**src/rtl/sync_fifo_ext.sv**
```systemverilog
// sync_fifo_ext -- single-clock FIFO with selectable read mode and status flags.
//
// Parameters
//   DATA_WIDTH  data word width in bits
//   DEPTH       number of entries (power of two, >= 2)
//   FWFT        0: registered read (data_out updates one edge after an
//                  accepted read); 1: first-word-fall-through (head entry is
//                  presented on data_out whenever the FIFO is not empty)
//   AF_LEVEL    almost_full asserts when count >= AF_LEVEL   (1..DEPTH)
//   AE_LEVEL    almost_empty asserts when count <= AE_LEVEL  (0..DEPTH-1)
//
// Ports
//   clk, rst_n           rising-edge clock, synchronous active-low reset
//   cs                   chip select; with cs=0 nothing changes at all
//   wr_en, data_in       write request and data
//   rd_en, data_out      read request and data
//   clr_err              clears the sticky overflow/underflow flags
//   empty, full          occupancy is 0 / DEPTH
//   almost_empty/full    occupancy threshold flags
//   count                occupancy, 0..DEPTH
//   overflow, underflow  sticky: a write / read request was rejected
//
// All status outputs are decoded from registered state only, so there is no
// combinational path from cs/wr_en/rd_en to any flag.

module sync_fifo_ext #(
    parameter int DATA_WIDTH = 32,
    parameter int DEPTH      = 8,
    parameter int FWFT       = 0,
    parameter int AF_LEVEL   = DEPTH - 2,
    parameter int AE_LEVEL   = 2
) (
    input  logic                      clk,
    input  logic                      rst_n,
    input  logic                      cs,
    input  logic                      wr_en,
    input  logic                      rd_en,
    input  logic                      clr_err,
    input  logic [DATA_WIDTH-1:0]     data_in,
    output logic [DATA_WIDTH-1:0]     data_out,
    output logic                      empty,
    output logic                      full,
    output logic                      almost_empty,
    output logic                      almost_full,
    output logic [$clog2(DEPTH):0]    count,
    output logic                      overflow,
    output logic                      underflow
);

    localparam int AW = $clog2(DEPTH);

    // Thresholds narrowed to the count width (both legal ranges fit in AW+1 bits).
    localparam logic [AW:0] AF_THR = AF_LEVEL[AW:0];
    localparam logic [AW:0] AE_THR = AE_LEVEL[AW:0];

    // Decoded operation for the current cycle.
    typedef struct packed {
        logic rd;   // read accepted
        logic wr;   // write accepted
    } fifo_op_t;

    fifo_op_t op;

    // ------------------------------------------------------------------
    // State
    // ------------------------------------------------------------------
    logic [AW:0]           wptr_q, wptr_d;
    logic [AW:0]           rptr_q, rptr_d;
    logic [AW:0]           count_q, count_d;
    logic [DATA_WIDTH-1:0] dout_q, dout_d;
    logic                  ovf_q, ovf_d;
    logic                  unf_q, unf_d;

    // Storage is deliberately not reset; stale contents are masked by the
    // pointers (FWFT) or by the reset value of dout_q (registered mode).
    logic [DATA_WIDTH-1:0] mem_q [DEPTH];
    logic                  mem_we;
    logic [DATA_WIDTH-1:0] head;

    logic empty_w, full_w;

    // Pointer MSBs differ only when the write pointer has lapped the read
    // pointer, which distinguishes full from empty at equal low bits.
    assign empty_w = (wptr_q == rptr_q);
    assign full_w  = (wptr_q[AW] != rptr_q[AW]) && (wptr_q[AW-1:0] == rptr_q[AW-1:0]);

    assign head = mem_q[rptr_q[AW-1:0]];

    // ------------------------------------------------------------------
    // Accept logic
    // ------------------------------------------------------------------
    always_comb begin
        op    = '0;
        op.rd = cs & rd_en & ~empty_w;
        // A read in the same cycle frees the slot, so a full FIFO still
        // accepts a write when it is also being read.
        op.wr = cs & wr_en & (~full_w | op.rd);
    end

    // ------------------------------------------------------------------
    // Next-state
    // ------------------------------------------------------------------
    always_comb begin
        wptr_d  = wptr_q;
        rptr_d  = rptr_q;
        count_d = count_q;
        dout_d  = dout_q;
        ovf_d   = ovf_q;
        unf_d   = unf_q;

        if (op.wr) wptr_d = wptr_q + 1'b1;
        if (op.rd) rptr_d = rptr_q + 1'b1;

        case ({op.wr, op.rd})
            2'b10:   count_d = count_q + 1'b1;
            2'b01:   count_d = count_q - 1'b1;
            default: count_d = count_q;
        endcase

        // Registered-mode read data; in FWFT mode data_out bypasses this
        // register, which is then simply unobserved.
        if (op.rd) dout_d = head;

        // Sticky errors: clear first so a coincident set overrides it.
        if (cs) begin
            if (clr_err)              ovf_d = 1'b0;
            if (clr_err)              unf_d = 1'b0;
            if (wr_en && !op.wr)      ovf_d = 1'b1;
            if (rd_en && !op.rd)      unf_d = 1'b1;
        end
    end

    always_ff @(posedge clk) begin
        if (!rst_n) begin
            wptr_q  <= '0;
            rptr_q  <= '0;
            count_q <= '0;
            dout_q  <= '0;
            ovf_q   <= 1'b0;
            unf_q   <= 1'b0;
        end else begin
            wptr_q  <= wptr_d;
            rptr_q  <= rptr_d;
            count_q <= count_d;
            dout_q  <= dout_d;
            ovf_q   <= ovf_d;
            unf_q   <= unf_d;
        end
    end

    // Write is suppressed during reset so a request in the reset cycle is
    // aborted rather than landing in memory behind a cleared pointer.
    assign mem_we = rst_n & op.wr;

    always_ff @(posedge clk) begin
        if (mem_we) mem_q[wptr_q[AW-1:0]] <= data_in;
    end

    // ------------------------------------------------------------------
    // Outputs
    // ------------------------------------------------------------------
    always_comb begin
        if (FWFT != 0) data_out = empty_w ? '0 : head;
        else           data_out = dout_q;
    end

    assign empty        = empty_w;
    assign full         = full_w;
    assign count        = count_q;
    assign almost_empty = (count_q <= AE_THR);
    assign almost_full  = (count_q >= AF_THR);
    assign overflow     = ovf_q;
    assign underflow    = unf_q;

endmodule

```
**config.mk**
```make
export PLATFORM = asap7
export DESIGN_NAME = sync_fifo_ext
export DESIGN_NICKNAME = d
export VERILOG_FILES = /design/src/rtl/sync_fifo_ext.sv
export SDC_FILE = /design/constraint.sdc
export NUM_CORES = 1
export LEC_CHECK = 0
export BUFFER_PORTS_ARGS = -buffer_cell BUFx2_ASAP7_75t_R
export CELL_PAD_IN_SITES_DETAIL_PLACEMENT = 1
export CELL_PAD_IN_SITES_GLOBAL_PLACEMENT = 1
export CORE_ASPECT_RATIO = 0.7
export CORE_MARGIN = 1
export CORE_UTILIZATION = 45
export CORNER = TC
export DETAILED_ROUTE_END_ITERATION = 7
export PLACE_DENSITY = 0.88
export SLEW_MARGIN = 20
export SYNTH_ARGS = -nofsm -noshare
export SYNTH_HDL_FRONTEND = slang
export SYNTH_SLANG_ARGS = --single-unit
export TNS_END_PERCENT = 100
```
**constraint.sdc**
```tcl
# times in ps, capacitances in fF
create_clock -name clk -period 843 [get_ports clk]
set_clock_uncertainty 10 [all_clocks]
set_input_delay 42.15 -clock clk [delete_from_list [all_inputs] [get_ports clk]]
set_output_delay 42.15 -clock clk [all_outputs]
set_load 3 [all_outputs]
```
==> metrics.md, run 1 <==
| Metric | Value |
|---|---|
| Syn. warnings | `1` |
| Ant diodes | `0` |
| Synth Net Count | `1,697` |
| Number of library cell types mapped by synthesis | `34` |
| Global-route wire length before repair | `6.64 mm` |
| CP startpoint kind | `register` |
| Worst-path maximum fanout | `62` |
| Routed Antenna Nets | `0` |
| Largest cells by area after synthesis | `DFFHQNx1 (42%), NOR2x1 (9.5%), AO21x1 (8.6%)` |
| Status | `complete, no violations` |
| Drt pass-1 iters | `4` |
| Share of the synthesized area in the top cell type | `42.0%` |
| Core footprint | `459 sq um` |
| Clk slew on worst S/H paths | `18 ps` |
| Share of post-route cells with drive strength above 1 | `27.6%` |
| Global Route Usage Sum | `8.99%` |
| CP required | `911 ps` |
| H-tree depth | `1` |
| RSZ-0062 raised after global routing | `no` |
| Largest net degree at the start of global routing | `126` |
| Starting Density | `45.7%` |
| Top post-synthesis cells by count | `DFFHQNx1 (302), NOR2x1 (229), AO21x1 (207)` |
| Max-Cap Viols | `0` |
| Crit. End Element | `register` |
| Buffers on Ports | `79` |
| I/O pin cnt | `80` |
| Slew Limit Headroom | `25.1%` |
| Seq cells post-synth | `302` |
| Overflow after GRT | `0` |
| DR WL/cell | `2.23 um` |
| Register area share after synthesis | `42.0%` |
| Minimum period implied by the final worst setup slack | `528 ps` |
| Final period util | `62.7%` |
| Worst-Margin Slew | `240 ps` |
| Async SR Flop Fraction | `0%` |
| CTS root buffer | `BUFx8` |
| Number of cell rows | `66` |
| Fmax | `1.89 GHz` |
| WL M4 | `280 um` |
| CP Class | `register to register` |
| Peak supply drop | `2.48 mV` |
| Hold Path Class | `primary input to register` |
| Dpl hpwl | `2.48 mm` |
| Synthesized area | `210 sq um` |
| Routed M2 length | `1.72 mm` |
| Vias in the first global route | `13,300` |
| Die ar. | `558 sq um` |
| Via Count | `13,900` |
| Synth Area per Inst | `0.127 sq um` |
| Multi-input logic area | `97.4 sq um` |
| FF/Latch Area | `88.1 sq um` |
| CTS tree | `done` |
| Setup violations, final | `0` |
| Residual DRC | `0` |
| Top FF cell, synth | `DFFHQNx1` |
| Mapped Cells | `1,658` |
| Chip Width | `27.8 um` |
| M3 Wirelength | `2.10 mm` |
| DRT iter0 DRCs | `270` |
| RePlAce Congestion | `0.536` |
| Final Hold Viols | `0` |
| Vias per Instance | `7.38` |
| Pins over their slew limit | `0` |
| Clk sink count | `302` |
| Setup_tns | `0 ps` |
| Die height | `20.1 um` |
| Pwr dens | `4670 mW/mm^2` |
| CP arrival | `596 ps` |
| Source-to-sink clock delay at the later pin of the worst-skew pair | `86 ps` |
| Yosys top cell by area | `DFFHQNx1` |
| Longest Clk Path Bufs | `3` |
| Final Net Count | `1,745` |
| Most instantiated library cell after synthesis | `DFFHQNx1` |
| DRT Wirelength | `4.19 mm` |
| Fillers | `2,976` |
| LEAKAGE | `205 nW` |
| P&R area growth vs syn | `4.52%` |
| CTS Buf Count | `16` |
| Utilization after layout | `47.8%` |
==> routing by layer <==
| metal | track usage (%) | vias up | share of wire [%] |
|---|---|---|---|
| M2 | 21.5 | 7705 | 41 |
| M7 | 0 | - | 0 |
| M3 | 19.2 | 583 | 50 |
| M6 | 0 | 0 | 0 |
| M4 | 1.46 | 86 | 6.7 |
| M1 | - | 5484 | - |
| M5 | 1.19 | 0 | 1.9 |
==> path summary, 6_finish.rpt <==
check / depth (start not counted) / endpoint / startpoint / slack, ps
hold / removal: 4 / count[3] / wr_en / 6
setup / recovery: 6 / mem_q[4][27] / rptr_q[0] / 315
setup reg to reg: 6 / mem_q[4][27] / rptr_q[0] / 315
hold reg to reg: 1 / mem_q[4][24] / mem_q[4][24] / 42
==> cells by family (layout without fill, tap and decap cells) <==
group,after synthesis,after routing,synth area share (%)
AND/OR/NAND/NOR,536,536,22.5
adder cells (fa/ha/maj),1,1,0.0973
XOR/XNOR,15,15,1.15
AO/OA/AOI/OAI,468,468,22.6
buffers and inverters,336,391,11.7
flip-flops,302,302,42.0
==> final cells by class <==
| cell class | instances | area share (%) |
|---|---|---|
| multi-input combinational | 1020 | 44.4 |
| clock inverter | 3 | 0.113 |
| clock buffer | 22 | 2.80 |
| timing repair buffer | 189 | 6.81 |
| sequential | 302 | 40.2 |
| inverter | 177 | 3.54 |
| tap | 166 | 2.21 |
==> state kept, by name, indices dropped and copies added, names as in the netlist <==
signal,count
mem_q,256
count,4
overflow,1
wptr_q,4
underflow,1
rptr_q,4
data_out,32
==> cell usage in the layout, fill, tap and decap left out, types with 3 or more instances in the layout <==
cell | netlist | final
BUFx8 | 0 | 3
DFFHQNx1 | 302 | 300
XNOR2x2 | 10 | 10
OAI21x1 | 33 | 33
INVx1 | 177 | 176
XOR2x2 | 5 | 5
BUFx10 | 0 | 3
NOR2x1 | 229 | 229
AND4x1 | 4 | 4
AO21x2 | 84 | 84
BUFx2 | 77 | 171
AND2x2 | 10 | 10
BUFx24 | 0 | 3
OA211x2 | 131 | 131
BUFx3 | 45 | 14
OA21x2 | 7 | 7
AND3x1 | 42 | 42
BUFx16f | 0 | 14
BUFx6f | 18 | 3
OR3x1 | 69 | 69
NAND2x1 | 170 | 170
AO21x1 | 207 | 207
AND3x2 | 3 | 3
==> what timing repair did <==
| action | CTS | global route |
|---|---|---|
| hold buffers | 91 | 0 |
| endpoints found under the hold margin | 259 | 0 |
| resized for setup | 0 | 0 |
| setup buffers | 0 | 0 |
==> worst max-delay path, cell delays in order, from the launching register on <==
cell      delay, ps
DFFHQNx3        139
XOR2x2           62
OR5x2            75
AND4x2           95
BUFx3            80
NAND2x1          30
OAI21x1          14
==> power by group <==
group	internal (mW)	switching, mW
logic	0.104	0.0783
registers	0.504	0.0385
clock network	0.156	0.143
==> per-stage QoR <==
stage | hold slack, ps | total power, mW | area, sq um | std cells | setup WS, ps
after floorplan | 40.9 | 0.712 | 210 | 1658 | 479
after global placement | 42.2 | 0.726 | 205 | 1761 | 322
after detailed placement | 42.7 | 0.730 | 205 | 1761 | 311
after CTS | 1.20 | 1.03 | 218 | 1877 | 311
after global routing | 3.30 | 1.05 | 219 | 1879 | 300
final | 6.04 | 1.02 | 219 | 1879 | 315
Power figures use the tool's default switching activity.
==> inputs of run 2 (changes only) <==
CORE_UTILIZATION = 44   (was 45)
PLACE_DENSITY = 0.9   (was 0.88)
clock period = 480 ps   (was 843 ps; I/O delays follow)
==> metrics.md, run 2 (same netlist as run 1, synthesis figures left out) <==
| Metric | Value |
|---|---|
| Status | `complete, no violations` |
| Worst path bufs/invs | `3` |
| R2R Setup Slk | `33 ps` |
| Longest Clk Path Bufs | `3` |
| Slowest CP cell | `DFFHQNx3` |
| Final period util | `93.2%` |
| Largest register FFs | `256` |
| Placed insts | `1,778` |
| Max-Cap Viols | `0` |
| Vias in the first global route | `13,800` |
| Cell count along the critical path | `8` |
| Source-to-sink clock delay at the later pin of the worst-skew pair | `87 ps` |
| M3 Wirelength | `2.24 mm` |
| Start point of the critical path | `rptr_q[0]` |
| Number of cell rows | `67` |
| Worst-Margin Slew | `184 ps` |
| Worst-path maximum fanout | `80` |
| Core footprint | `471 sq um` |
| Starting Density | `44.6%` |
| Final Cell Area | `225 sq um` |
| Global-route wire length before repair | `6.92 mm` |
| CTS root buffer | `BUFx8` |
| Ant diodes | `0` |
| RR Startpoint | `rptr_q[0]` |
| Hold Path Class | `primary input to register` |
| CP max stage delay | `100 ps` |
| Delay-heaviest family, CP | `buffers and inverters` |
| Residual DRC | `0` |
| Die height | `20.3 um` |
| Dpl hpwl | `2.65 mm` |
| Chip Width | `28.1 um` |
| Post-DP Area | `207 sq um` |
| Die ar. | `570 sq um` |
| Post-CTS Setup Bufs | `0` |
| CP startpoint kind | `register` |
| P&R area growth vs syn | `7.02%` |
| Setup_tns | `0 ps` |
| DR WL/cell | `2.25 um` |
| Setup violations, final | `0` |
| CP Class | `register to register` |
| LEAKAGE | `214 nW` |
| Share of post-route cells with drive strength above 1 | `30.3%` |
| Buffers on Ports | `79` |
| Critical path destination | `data_out[11]` |
| Fmax | `2.24 GHz` |
| Minimum period implied by the final worst setup slack | `447 ps` |
| RePlAce Congestion | `0.537` |
| CP required | `540 ps` |
| Routed Antenna Nets | `0` |
| Routed M2 length | `1.71 mm` |
| CP dominant cell by count | `BUFx24` |
| Clk sink count | `302` |
| # resized after CTS | `0` |
| Overflow after GRT | `0` |
| Peak supply drop | `3.07 mV` |
| WL M4 | `345 um` |
| Via Count | `14,200` |
| Drt pass-1 iters | `4` |
| Final Net Count | `1,809` |
| Crit path cell chain | `BUFx10 > BUFx24 > BUFx24 > NAND2x1 > OA211x2 > OR3x1 > AO21x1 > AND3x1` |
| Crit. End Element | `register` |
| DRT Wirelength | `4.39 mm` |
| Largest net degree at the start of global routing | `149` |
| CTS tree | `done` |
| Clk slew on worst S/H paths | `19 ps` |
| Global Route Usage Sum | `9.16%` |
| Commonest non-fill, non-tap cells in the layout | `DFFHQNx1 (300), NOR2x1 (229), BUFx2 (224)` |
| DRT iter0 DRCs | `316` |
| Pwr dens | `8060 mW/mm^2` |
| Vias per Instance | `7.28` |
| Worst R2R End | `data_out[11]` |
| Reg2Reg Depth | `8` |
| Fillers | `3,084` |
| Most common cell after layout, fill and taps aside | `DFFHQNx1` |
| RSZ-0062 raised after global routing | `no` |
| H-tree depth | `1` |
| Slew Limit Headroom | `42.6%` |
| Final Hold Viols | `0` |
| Fin cells | `1,948` |
| CP arrival | `507 ps` |
| Pins over their slew limit | `0` |
| Hold-fix buffers, CTS | `140` |
| I/O pin cnt | `80` |
| CTS Buf Count | `16` |
==> run 2: cell types whose count changed in the layout (fill, tap and decap cells not counted), sizes merged <==
cell	change
INV	+1
BUF	+66
==> run 2: layer usage <==
metal	track usage [%]	share of wire, %
M2	21.5	39
M3	19.9	51
M4	1.43	7.9
M5	1.19	2.0
M6	0	0
M7	0	0
==> run 2: how the worst min path moves through the flow <==
stage,start,slack [ps],end,cells after the start
final,cs,6,overflow,5
after global routing,cs,6,overflow,5
after CTS,cs,3,overflow,5
after detailed placement,mem_q[4][12],42,mem_q[4][12],1
after global placement,mem_q[4][17],42,mem_q[4][17],1
after floorplan,mem_q[4][10],41,mem_q[4][10],1
==> run 2: final cells by class <==
class / count / area (sq um) / share of cell area, %
multi-input cells: 1020 / 97.4 / 43.3
flip-flops and latches: 302 / 88.1 / 39.2
repair buffers: 253 / 20.2 / 9.00
inverters: 177 / 7.76 / 3.45
clock buffers: 24 / 5.93 / 2.64
well taps: 168 / 4.90 / 2.18
clock inverters: 4 / 0.350 / 0.156
==> run 2: worst register-to-register path: cells and delay by family, from the launching register on <==
family	cells	stage delay (ps)
and+or+nand+nor	3	101
AOI/OAI and AO/OA	2	51
buffers and inverters	3	171
DFF	1	100
==> run 2: metrics by stage <==
step           util [%]  hold slack, ps  worst slack, ps  power, mW
5_1_grt            47.7            5.56             44.0       1.85
2_1_floorplan         -            40.9              116       1.25
3_5_place_dp       44.0            42.5             72.9       1.28
3_3_place_gp       44.0            42.1             72.8       1.28
6_report           47.7            5.61             32.7       1.81
4_1_cts            47.5            2.84             62.8       1.81
==> run 2: power by group <==
| part | total, mW | internal, mW | switching (mW) |
|---|---|---|---|
| combinational | 0.341 | 0.196 | 0.145 |
| clock | 0.517 | 0.261 | 0.256 |
| sequential | 0.951 | 0.885 | 0.0667 |
==> inputs of run 3 (changes only) <==
ABC_AREA = 0   (was not set)
GPL_TIMING_DRIVEN = 0   (was not set)
==> metrics.md, run 3 (same netlist as run 1, synthesis figures left out) <==
| Metric | Value |
|---|---|
| Fin cells | `2,041` |
| LEAKAGE | `238 nW` |
| Start point of the critical path | `rptr_q[0]` |
| Worst path bufs/invs | `4` |
| # resized after CTS | `0` |
| CTS root buffer | `BUFx8` |
| Vias in the first global route | `14,700` |
| Global-route wire length before repair | `8.10 mm` |
| CP startpoint kind | `register` |
| CP Class | `register to register` |
| Worst R2R End | `count[2]` |
| Die ar. | `570 sq um` |
| Largest net degree at the start of global routing | `27` |
| I/O pin cnt | `80` |
| Worst hold endpoint | `overflow` |
| Worst-path maximum fanout | `10` |
| Drt pass-1 iters | `4` |
| Peak supply drop | `3.86 mV` |
| Delay-heaviest family, CP | `simple AND/OR/NAND/NOR gates` |
| Buffers on Ports | `45` |
| Source-to-sink clock delay at the later pin of the worst-skew pair | `88 ps` |
| P&R area growth vs syn | `12.4%` |
| Pwr dens | `7940 mW/mm^2` |
| Final Net Count | `1,902` |
| Fmax | `2.45 GHz` |
| Setup_tns | `0 ps` |
| Worst hold slack | `4.06 ps` |
| CP max stage delay | `54 ps` |
| Placed insts | `1,871` |
| GRT busiest layer | `M2` |
| DRT iter0 DRCs | `353` |
| RSZ-0062 raised after global routing | `no` |
| Starting Density | `44.6%` |
| RR Startpoint | `rptr_q[0]` |
| Global Route Usage Sum | `11.3%` |
| Routed Antenna Nets | `0` |
| Hold Crit Start | `clr_err` |
| R2R Setup Slk | `72 ps` |
| Final Hold Viols | `0` |
| DR WL/cell | `2.65 um` |
| Setup violations, final | `0` |
| Reg2Reg Depth | `11` |
| Most common cell after layout, fill and taps aside | `DFFHQNx1` |
| CP arrival | `470 ps` |
| Slowest CP cell | `DFFHQNx1` |
| Clk slew on worst S/H paths | `25 ps` |
| Minimum period implied by the final worst setup slack | `408 ps` |
| Final period util | `85.1%` |
| GR Util M2 | `28.7%` |
| Ant diodes | `0` |
| Slew Limit Headroom | `75.0%` |
| CTS Buf Count | `17` |
| Hold Path Class | `primary input to register` |
| Residual DRC | `0` |
| Vias per Instance | `7.51` |
| Worst-Margin Slew | `80.0 ps` |
| H-tree depth | `1` |
| Pins over their slew limit | `0` |
| Die height | `20.3 um` |
| Number of cell rows | `67` |
| Status | `complete, no violations` |
| Share of post-route cells with drive strength above 1 | `33.6%` |
| Largest register FFs | `256` |
| Longest Clk Path Bufs | `3` |
| M4 Usage GRT | `2.04%` |
| Commonest non-fill, non-tap cells in the layout | `DFFHQNx1 (302), BUFx2 (264), NOR2x1 (229)` |
| Overflow after GRT | `0` |
| Max-Cap Viols | `0` |
| Chip Width | `28.1 um` |
| CP required | `542 ps` |
| Dpl hpwl | `3.79 mm` |
| RePlAce Congestion | `0.608` |
| CTS tree | `done` |
| Via Count | `15,300` |
| Cells on Worst Hold Path | `6` |
| Crit path cell chain | `BUFx3 > XOR2x2 > OR4x1 > BUFx2 > NAND2x1 > INVx1 > FAx1 > INVx1 > OR4x1 > AOI21x1 > OA21x2` |
| DRT Wirelength | `5.41 mm` |
| Core footprint | `471 sq um` |
| Grt M3 use | `22.5%` |
| Clk sink count | `302` |
| Crit. End Element | `register` |
-- run 3: cell types whose count changed in the layout (fill, tap and decap cells not counted), sizes merged --
cell,before,now
INV,181,180
BUF,277,369
CKINVDC,0,2
-- run 3: how the worst max path moves through the flow --
stage	endpoint	slack, ps	depth (start not counted)
after global routing	count[2]	65	11
after global placement	count[2]	95	11
after detailed placement	count[2]	90	11
after CTS	count[2]	84	11
after floorplan	count[2]	116	11
final	count[2]	72	11
-- run 3: repair_timing --
item                                   4_1_cts  5_1_grt
hold buffers                               141        0
setup buffers                                0        0
endpoints found under the hold margin      263        0
-- run 3: where the power goes --
part	internal [mW]	switching (mW)	leakage (nW)
registers	0.884	0.0659	66.1
logic	0.198	0.154	161
clock network	0.298	0.272	10.9
-- run 3: routing by layer --
layer	share of wire [%]	wire length [um]
M7	0	0
M6	0	0
M5	2.1	116
M4	11	576
M3	46	2520
M2	41	2200
-- run 3: cell type report --
| type | count | area (sq um) |
|---|---|---|
| Buffer | 159 | 16.7 |
| Fill cell | 3169 | 235 |
| Clock inverter | 5 | 0.919 |
| Clock buffer | 24 | 6.60 |
| Inverter | 177 | 7.74 |
| Multi-Input combinational cell | 1020 | 97.4 |
| Timing Repair Buffer | 186 | 13.6 |
| Sequential cell | 302 | 88.1 |
| Tap cell | 168 | 4.90 |
-- run 3: worst register-to-register path: cells and delay by family (launching register included) --
family	cells	stage delay, ps
AND/OR/NAND/NOR	3	114
buffers and inverters	4	104
flip-flops	1	54
AO/OA/AOI/OAI	2	37
XOR/XNOR	1	37
adder cells (fa/ha/maj)	1	36
-- run 3: per-stage QoR --
stage,instance area [sq um],util [%],setup WS [ps],power [mW]
after floorplan,210,-,116,1.25
after global placement,218,46.3,95.1,1.29
after detailed placement,218,46.3,89.7,1.30
after CTS,236,50.1,84.3,1.87
after global routing,236,50.1,65.3,1.91
final,236,50.1,71.6,1.87
